--- config.mk ---
export PLATFORM = asap7
export DESIGN_NAME = alu_ctrl_unit
export DESIGN_NICKNAME = d
export VERILOG_FILES = /design/src/rtl/alu_ctrl_pkg.sv /design/src/rtl/alu_ctrl_unit_cond_check.sv /design/src/rtl/alu_ctrl_unit.sv
export SDC_FILE = /design/constraint.sdc
export NUM_CORES = 1
export LEC_CHECK = 0
export BUFFER_PORTS_ARGS = -buffer_cell BUFx2_ASAP7_75t_R
export CORE_UTILIZATION = 57
export CORNER = BC
export DETAILED_ROUTE_END_ITERATION = 8
export PLACE_DENSITY = 0.85
export RECOVER_POWER = 50
export SLEW_MARGIN = 10
export SYNTH_ARGS = -nofsm -noshare
export SYNTH_HDL_FRONTEND = slang
export SYNTH_SLANG_ARGS = --single-unit
export TNS_END_PERCENT = 1
--- constraint.sdc ---
# times in ps, capacitances in fF
create_clock -name clk -period 381 [get_ports clk]
set_input_delay 19.05 -clock clk [delete_from_list [all_inputs] [get_ports clk]]
set_output_delay 19.05 -clock clk [all_outputs]
set_load 2 [all_outputs]
--- src/rtl/alu_ctrl_pkg.sv ---
// alu_ctrl_pkg: command/condition encodings, FSM states and the data-processing decoder
package alu_ctrl_pkg;
  localparam logic [3:0] CMD_AND = 4'b0000;
  localparam logic [3:0] CMD_EOR = 4'b0001;
  localparam logic [3:0] CMD_SUB = 4'b0010;
  localparam logic [3:0] CMD_ADD = 4'b0100;
  localparam logic [3:0] CMD_ORR = 4'b1100;
  localparam logic [3:0] CMD_CMP = 4'b1010;
  localparam logic [3:0] CMD_MUL = 4'b0111;
  typedef enum logic [3:0] {
    C_EQ, C_NE, C_CS, C_CC, C_MI, C_PL, C_VS, C_VC,
    C_HI, C_LS, C_GE, C_LT, C_GT, C_LE, C_AL, C_NV
  } cond_e;
  typedef enum logic [1:0] {IDLE, EXEC, MULW} state_e;
  typedef struct packed {
    logic [3:0] alu_control;
    logic [1:0] flag_w;
    logic       no_write;
  } ctrl_t;
  function automatic ctrl_t decode(input logic alu_op, input logic [4:0] funct);
    logic [3:0] cmd;
    logic       s;
    logic       arith;
    logic       logic_op;
    cmd = funct[4:1];
    s = funct[0];
    arith = (cmd == CMD_ADD) || (cmd == CMD_SUB);
    logic_op = (cmd == CMD_AND) || (cmd == CMD_ORR) || (cmd == CMD_EOR);
    decode.alu_control = !alu_op ? CMD_ADD : (cmd == CMD_CMP) ? CMD_SUB : cmd;
    decode.flag_w = !alu_op ? 2'b00 :
                    ((cmd == CMD_CMP) || (s && arith)) ? 2'b11 :
                    (s && logic_op) ? 2'b10 : 2'b00;
    decode.no_write = alu_op && (cmd == CMD_CMP);
  endfunction
endpackage

--- src/rtl/alu_ctrl_unit_cond_check.sv ---
// cond_check: ARM condition-code evaluation against an NZCV snapshot
module cond_check
  import alu_ctrl_pkg::*;
(
  input  logic [3:0] i_cond,
  input  logic [3:0] i_nzcv,
  output logic       o_pass
);
  logic w_n, w_z, w_c, w_v;
  assign {w_n, w_z, w_c, w_v} = i_nzcv;
  always_comb begin
    case (cond_e'(i_cond))
      C_EQ:    o_pass = w_z;
      C_NE:    o_pass = !w_z;
      C_CS:    o_pass = w_c;
      C_CC:    o_pass = !w_c;
      C_MI:    o_pass = w_n;
      C_PL:    o_pass = !w_n;
      C_VS:    o_pass = w_v;
      C_VC:    o_pass = !w_v;
      C_HI:    o_pass = w_c && !w_z;
      C_LS:    o_pass = !w_c || w_z;
      C_GE:    o_pass = w_n == w_v;
      C_LT:    o_pass = w_n != w_v;
      C_GT:    o_pass = !w_z && (w_n == w_v);
      C_LE:    o_pass = w_z || (w_n != w_v);
      default: o_pass = 1'b1;
    endcase
  end
endmodule

--- src/rtl/alu_ctrl_unit.sv ---
// alu_ctrl_unit: registered ALU decode with condition check, NZCV register and multi-cycle MUL stall
module alu_ctrl_unit
  import alu_ctrl_pkg::*;
#(
  parameter int         MUL_LAT = 4,
  parameter logic [3:0] MUL_CMD = CMD_MUL
) (
  input  logic       clk,
  input  logic       rst_n,
  input  logic       in_valid,
  output logic       in_ready,
  input  logic       alu_op,
  input  logic [4:0] funct,
  input  logic [3:0] cond,
  input  logic [3:0] alu_flags,
  output logic       out_valid,
  output logic [3:0] alu_control,
  output logic [1:0] flag_w,
  output logic       no_write,
  output logic       cond_ex,
  output logic       busy,
  output logic [3:0] flags
);
  if (MUL_LAT < 2 || MUL_LAT > 15) begin : g_bad_lat
    $error("alu_ctrl_unit: MUL_LAT must be within 2..15");
  end
  localparam logic [3:0] CNT_LOAD = 4'(MUL_LAT - 2);
  state_e     r_state, w_next;
  logic [3:0] r_cnt, w_cnt;
  logic [3:0] r_flags, w_nzcv;
  logic [3:0] r_alu_control;
  logic [1:0] r_flag_w;
  logic       r_no_write, r_cond_ex;
  logic       w_accept, w_is_mul, w_pass;
  ctrl_t      w_dec;
  assign w_accept = in_valid && (r_state != MULW);
  assign w_is_mul = alu_op && (funct[4:1] == MUL_CMD);
  assign w_dec = decode(alu_op, funct);
  // flags as they stand after the executing op retires, so a back-to-back accept sees them
  assign w_nzcv = {
    (r_state == EXEC && r_flag_w[1]) ? alu_flags[3:2] : r_flags[3:2],
    (r_state == EXEC && r_flag_w[0]) ? alu_flags[1:0] : r_flags[1:0]
  };
  cond_check u_cond_check (
    .i_cond(cond),
    .i_nzcv(w_nzcv),
    .o_pass(w_pass)
  );
  always_comb begin
    in_ready = r_state != MULW;
    out_valid = r_state == EXEC;
    busy = r_state == MULW;
    w_next = (r_state == MULW) ? ((r_cnt == 4'd0) ? EXEC : MULW) :
             !w_accept ? IDLE : w_is_mul ? MULW : EXEC;
    w_cnt = (r_state == MULW) ? ((r_cnt == 4'd0) ? 4'd0 : r_cnt - 4'd1) :
            (w_accept && w_is_mul) ? CNT_LOAD : 4'd0;
  end
  always_ff @(posedge clk or negedge rst_n) begin
    if (!rst_n) begin
      r_state <= IDLE;
      r_cnt <= 4'd0;
      r_flags <= 4'd0;
      r_alu_control <= 4'd0;
      r_flag_w <= 2'd0;
      r_no_write <= 1'b0;
      r_cond_ex <= 1'b0;
    end else begin
      r_state <= w_next;
      r_cnt <= w_cnt;
      r_flags <= w_nzcv;
      if (w_accept) begin
        r_alu_control <= w_dec.alu_control;
        r_flag_w <= w_pass ? w_dec.flag_w : 2'b00;
        r_no_write <= w_pass ? w_dec.no_write : 1'b1;
        r_cond_ex <= w_pass;
      end
    end
  end
  assign alu_control = r_alu_control;
  assign flag_w = r_flag_w;
  assign no_write = r_no_write;
  assign cond_ex = r_cond_ex;
  assign flags = r_flags;
endmodule

==> run metrics, run 1 <==
CP required 400 ps; Lkg Pwr 10.06 nW; Peak Freq roughly 4 GHz; clock transition at the registers of the reported paths 21 ps; Tmin final 244.0 ps; Clock Path Buffers 2; Vias/cell 5.963; post-detail-place hpwl 253.5 um; leading area contributor after synthesis DFFASRHQNx1; synth warn 1; Rows 19; Syn Area/Cell 0.1288 um2; dominant synthesized flop cell DFFASRHQNx1; # diodes 0; Final ANT Viol Nets 0; synth top area cells DFFASRHQNx1 (41%), INVx1 (7.4%), OA21x2 (6.8%); number of buffers created by CTS 3; M4 wire len 37 um; slew margin rel. 81.40%; register area 6.823 um2; Iter 0 DRT Violations 25; Data arrival, critical path between 200 and 300 ps; Fill cells between 150 and 200; Cell Pwr Density 10750 nW/um2; area post-placement about 20 um2; Yosys cell types 33; detailed-route wire length per cell about 1.4 um; Die Y 7.378 um; Post-CTS Repair Setup Buffers 0; wl on M2 between 100 and 150 um; core area approximately 27 um2; max-cap viol count 0; leading cell type by number of instances after synthesis INVx1; # DRC 0; final setup TNS 0 ps; M3 Wirelength 146 um; Die W 7.378 um; Final Instance Area approximately 21 um2; port buffer count 31; number of global-route vias before repair 1268; CTS sink cnt 18; Setup WS post-layout 137.0 ps; cells after synthesis 128; pin count of the biggest net entering global routing 19; #FFs+latches synth 18; # nets final 196; top cells by count, synth INVx1 (28), DFFASRHQNx1 (18), OA21x2 (11); clock tree root buffer cell BUFx2; Synth async-reset ratio 100.0%; actual slew at the worst max-slew pin 59.54 ps; CTS H-Tree Depth 1; register area share after synthesis about two fifths; Setup Skew 1.960 ps; Worst VDD drop 5.832 mV; total global-route track usage just under 8%; Final Hold Vio Count 0; die area about 54 um2; via count about 1300; Hold WC Path Type in -> reg; P&R area growth vs syn 24.93%; global-route wire length before repair 524 um; WS Path Type reg -> reg; area of the multi-input gates 7.844 um2; Mapped Area 16.49 um2; DR pass1 iterations 3; post-synth top area share 41.38%; total wire length around 310 um; Initial Util 60.13%; Final Setup Violations 0; GPL Wtd Cong 0.5675; unrepaired setup endpoints after global routing no; CTS tree done; pre-CTS WS 141.3 ps; Slew Viols, Final 0; crit start category flop; I/O pin total 32; CP endpoint kind flop; status complete, no violations; Tcrit/Tclk final 64.04%; Overflow after GRT 0; critical-path maximum fanout 7; share of cells above drive strength 1 38.42%; Worst-Skew Late Latency 32 ps
-- power by group --
part / internal (W) / switching [W] / leakage (nW)
clock: 0.0000108 / 0.0000203 / 0.130
sequential: 0.0000721 / 0.00000859 / 1.99
combinational: 0.0000555 / 0.0000542 / 7.93
-- routing by layer --
metal	track usage (%)	vias up	part of all wire, %
M1	-	509	-
M2	16.83	679	35
M3	14.60	76	47
M4	2.793	18	12
M5	3.752	0	5.8
M6	0	0	0
M7	0	-	0
-- state kept, by name, indices dropped and copies added (netlist names) --
| signal | flops |
|---|---|
| flag_w | 2 |
| r_state | 2 |
| cond_ex | 1 |
| r_cnt | 4 |
| flags | 4 |
| alu_control | 4 |
| no_write | 1 |
-- cell usage in the layout, fill, tap and decap left out --
master and instances:
AND4x1 2, AO221x1 1, TIEHIx1 18, DFFASRHQNx1 18, AOI21x1 3, OAI21x1 1, INVx2 3, OA21x2 11
AO21x2 1, OR4x2 2, INVx1 28, OR2x2 1, XNOR2x2 3, AND3x1 5, AND4x2 1, OR5x1 1
AO21x1 6, AOI22x1 1, NOR2x1 3, OR4x1 4, AO211x2 1, OR3x4 1, XNOR2x1 1, OA211x2 2
NAND2x1 6, AO22x2 1, OR3x1 6, INVx4 1, BUFx2 35, AND2x2 5, AO32x1 3, AND5x1 2
-- stage by stage --
step / util (%) / std cells / hold slack, ps / power, W
after floorplan: - / 145 / 2.147 / 0.0001689
after global placement: 74.06 / 211 / 26.91 / 0.0001908
after detailed placement: 74.06 / 211 / 26.61 / 0.0001918
after CTS: 75.12 / 215 / 0.7277 / 0.0002227
after global routing: 75.12 / 215 / 0.4230 / 0.0002292
final: 75.12 / 215 / 1.091 / 0.0002215
-- worst paths after layout --
kind,from,endpoint,slack [ps],depth (start not counted)
min in group asynchronous,rst_n,flags[3]$_DFF_PN0_,2,2
setup reg to reg,r_state[0]$_DFF_PN0_,flag_w[1]$_DFFE_PN0P_,137,8
hold reg to reg,no_write$_DFFE_PN0P_,no_write$_DFFE_PN0P_,40,1
hold / removal,in_valid,r_cnt[1]$_DFF_PN0_,1,2
max in group asynchronous,rst_n,alu_control[2]$_DFFE_PN0P_,366,2
setup / recovery,r_state[0]$_DFF_PN0_,flag_w[1]$_DFFE_PN0P_,137,8
-- worst max-delay path: stages, from the launching register on --
cell         delay [ps]
DFFASRHQNx1          61
INVx2                15
AND3x1               23
OA21x2               22
XNOR2x1              20
OR5x1                20
AND5x1               25
AO22x2               22
AO32x1               20
-- logic make-up after synthesis --
logic type,share of synthesized area (%)
AND/OR/NAND/NOR,22.55
buffers and inverters,10.79
flip-flops,41.38
AO/OA/AOI/OAI,21.04
other,0.2653
XOR/XNOR,3.979
-- timing repair --
item	CTS	global route
resized for setup	0	0
hold buffers	1	0
endpoints found under the hold margin	18	0
-- layout make-up --
cell class                 instances  share of cell area (%)
timing repair buffer              32                   11.32
inverter                          32                   7.219
tie                               18                   3.822
multi-input combinational         74                   38.08
clock buffer                       3                   1.062
tap                               38                   5.379
sequential                        18                   33.12
Note: power is estimated with default switching activity, not from simulation.
==> inputs of run 2 (changes only) <==
--- a/config.mk
+++ b/config.mk
@@ -5,11 +5,12 @@
 export SDC_FILE = /design/constraint.sdc
 export NUM_CORES = 1
 export LEC_CHECK = 0
+export ABC_AREA = 1
 export BUFFER_PORTS_ARGS = -buffer_cell BUFx2_ASAP7_75t_R
-export CORE_UTILIZATION = 57
+export CORE_UTILIZATION = 56
 export CORNER = BC
 export DETAILED_ROUTE_END_ITERATION = 8
-export PLACE_DENSITY = 0.85
+export PLACE_DENSITY = 0.82
 export RECOVER_POWER = 50
 export SLEW_MARGIN = 10
 export SYNTH_ARGS = -nofsm -noshare
==> constraint.sdc (replaced) <==
# times in ps, capacitances in fF
create_clock -name clk -period 230 [get_ports clk]
set_input_delay 11.5 -clock clk [delete_from_list [all_inputs] [get_ports clk]]
set_output_delay 11.5 -clock clk [all_outputs]
set_load 2 [all_outputs]
==> run 2 against run 1 <==
Sequential power rose by 71%. Via count up 22%. Wire length rose by 22%. Synthesized cell count grew 35%. Global-route usage down 0.17 points. Design area rose by 25%. Sequential share of layout area is 6.7 points lower. Critical path type unchanged. Largest cell class unchanged.
==> run metrics, run 2 <==
R2R Path Start r_state[1]$_DFF_PN0_; Final ANT Viol Nets 0 (unchanged); number of buffers created by CTS 3 (unchanged); Fill cells 201 (+31%); Synth async-reset ratio 100.0% (unchanged); detailed-route wire length per cell 1.393 um (-3.4%); most frequent cells in the layout BUFx2 (39), INVx1 (34), NAND2x1 (19); unrepaired setup endpoints after global routing yes; Die Y 8.110 um (+9.9%); crit start category flop; Worst-Skew Late Latency 33 ps (about the same); CP endpoint kind flop; Final Setup Violations 0 (unchanged); Hold Startpoint alu_flags[1]; via count 1566 (+22%); Hold Path Depth 3 (+1); CTS H-Tree Depth 1 (unchanged); #FFs+latches synth 18 (unchanged); core area 35.93 um2 (+31%); Vias/cell 5.757 (-3.4%); Yosys cell types 27 (-18%); synth top area cells DFFASRHQNx1 (33%), OAI21x1 (9.5%), NAND2x1 (7.9%); DR pass1 iterations 2 (-1); port buffer count 31 (unchanged); Hold WC Path Type in -> reg; Lkg Pwr 12.83 nW (+28%); slew margin rel. 80.91% (-0.48 points); setup slack, reg-to-reg 1 ps (-136 ps); # DRC 0 (unchanged); Initial Util 58.20% (-1.9 points); I/O pin total 32 (unchanged); cells after synthesis 173 (+35%); dominant synthesized flop cell DFFASRHQNx1; Clock Path Buffers 2 (unchanged); top cells by count, synth INVx1 (34), NAND2x1 (19), DFFASRHQNx1 (18); CP required 251 ps (-149 ps); Data arrival, critical path 250 ps (-13 ps); Tcrit/Tclk final 99.54% (+36 points); Overflow after GRT 0 (unchanged); WS Path Type reg -> reg; post-detail-place hpwl 316.4 um (+25%); CTS tree done; Worst VDD drop 6.673 mV (+14%); # diodes 0 (unchanged); pin count of the biggest net entering global routing 19 (unchanged); actual slew at the worst max-slew pin 61.07 ps (+1.538 ps); die area 65.77 um2 (+21%); cells on worst reg2reg path 11 (+3); clock tree root buffer cell BUFx2; cts repair resizes 0 (unchanged); reg2reg end flag_w[0]$_DFFE_PN0P_; Rows 22 (+3); total wire length 379 um (+22%); number of global-route vias before repair 1544 (+22%); Cell Pwr Density 20090 nW/um2 (+87%); Final Instance Area 25.82 um2 (+25%); commonest non-fill, non-tap cell in the layout BUFx2; Peak Freq 4.368 GHz (+6.6%); Mapped Area 20.91 um2 (+27%); Tmin final 228.9 ps (-15.05 ps); critical-path maximum fanout 7 (unchanged); wl on M2 139 um (+30%); share of cells above drive strength 1 28.07% (-10 points); P&R area growth vs syn 23.50%; Post-CTS Repair Setup Buffers 0 (unchanged); Slew Viols, Final 0 (unchanged); post-synth top area share 32.64% (-8.7 points); synth warn 1 (unchanged); leading area contributor after synthesis DFFASRHQNx1; M3 Wirelength 187 um (+28%); clock transition at the registers of the reported paths 24 ps (+3 ps); global-route wire length before repair 649 um (+24%); Iter 0 DRT Violations 35 (+40%); Die W 8.110 um (+9.9%); # nets final 246 (+26%); Final Hold Vio Count 0 (unchanged); area post-placement 25.06 um2 (+23%); Syn Area/Cell 0.1209 um2 (-6.2%); max-cap viol count 0 (unchanged); GPL Wtd Cong 0.5020 (-12%); Hold EP flags[1]$_DFF_PN0_; Setup Skew 2.083 ps (+0.1232 ps); hold slack 1.261 ps (+0.1701 ps); status complete, no violations; CTS sink cnt 18 (unchanged); total global-route track usage 7.519% (-0.17 points); register area share after synthesis 32.64% (-8.7 points); leading cell type by number of instances after synthesis INVx1; M4 wire len 34 um (-8.1%)
==> run 2: layer usage <==
| metal | track usage, % | part of all wire, % |
|---|---|---|
| M2 | 15.66 | 37 |
| M3 | 15.78 | 49 |
| M4 | 2.185 | 9.0 |
| M5 | 3.080 | 4.5 |
| M6 | 0 | 0 |
| M7 | 0 | 0 |
==> run 2: final cells by class <==
cell class | instances | area, um2 | area share (%)
Multi-Input combinational cell | 111 | 11.93 | 46.19
Tie cell | 18 | 0.7873 | 3.049
Sequential cell | 18 | 6.823 | 26.43
Tap cell | 44 | 1.283 | 4.969
Timing Repair Buffer | 38 | 2.799 | 10.84
Clock buffer | 4 | 0.3937 | 1.525
Inverter | 39 | 1.808 | 7.002
==> run 2: how the worst max path moves through the flow <==
| stage | start | end | cells past startpoint |
|---|---|---|---|
| 2_1_floorplan | r_state[1]$_DFF_PN0_ | flag_w[0]$_DFFE_PN0P_ | 11 |
| 3_3_place_gp | r_state[1]$_DFF_PN0_ | flag_w[1]$_DFFE_PN0P_ | 10 |
| 3_5_place_dp | r_state[1]$_DFF_PN0_ | flag_w[0]$_DFFE_PN0P_ | 11 |
| 4_1_cts | r_state[1]$_DFF_PN0_ | flag_w[0]$_DFFE_PN0P_ | 11 |
| 5_1_grt | r_state[1]$_DFF_PN0_ | flag_w[1]$_DFFE_PN0P_ | 11 |
| 6_report | r_state[1]$_DFF_PN0_ | flag_w[0]$_DFFE_PN0P_ | 11 |
==> run 2: repair_timing <==
item,CTS,global route
setup endpoints to repair,0,3
hold endpoints to repair,23,0
hold buffers,5,0
==> run 2: power by group <==
part           total (W)  internal [W]  switching (W)  leakage [nW]
Sequential      0.000138      0.000123      0.0000150          1.98
Clock          0.0000759     0.0000372      0.0000386         0.283
Combinational   0.000304      0.000111       0.000193          10.6
==> run 2: worst max-delay path: stages (launching register included) <==
cell and delay (ps):
DFFASRHQNx1 59, INVx4 11, NOR2x2 19, NAND3x1 22
NAND2x1 18, NAND2x1 16, AOI21x1 13, NOR2x2 11
NOR2x1 10, NAND2x1 10, OAI21x1 14, OAI21x1 11
==> run 2: per-stage QoR <==
step / std cells / total power (W) / setup slack (ps) / TNS, ps / util (%)
global placement: 263 / 0.0004405 / 9.607 / 0 / 69.76
floorplan: 190 / 0.0003888 / 12.47 / 0 / -
detailed placement: 263 / 0.0004448 / 5.590 / 0 / 69.76
finish: 272 / 0.0005186 / 1.053 / 0 / 71.88
global route: 272 / 0.0005372 / -4.777 / -11.46 / 71.88
CTS: 272 / 0.0005211 / 2.285 / 0 / 71.88
==> run 2: cells by family (layout without fill, tap and decap cells) <==
family | Yosys count | after routing | synth area share [%]
XOR/XNOR | 2 | 2 | 1.534
AO/OA/AOI/OAI | 40 | 40 | 21.13
other | 1 | 18 | 0.2092
buffers and inverters | 43 | 81 | 10.11
flip-flops | 18 | 18 | 32.64
AND/OR/NAND/NOR | 69 | 69 | 34.38
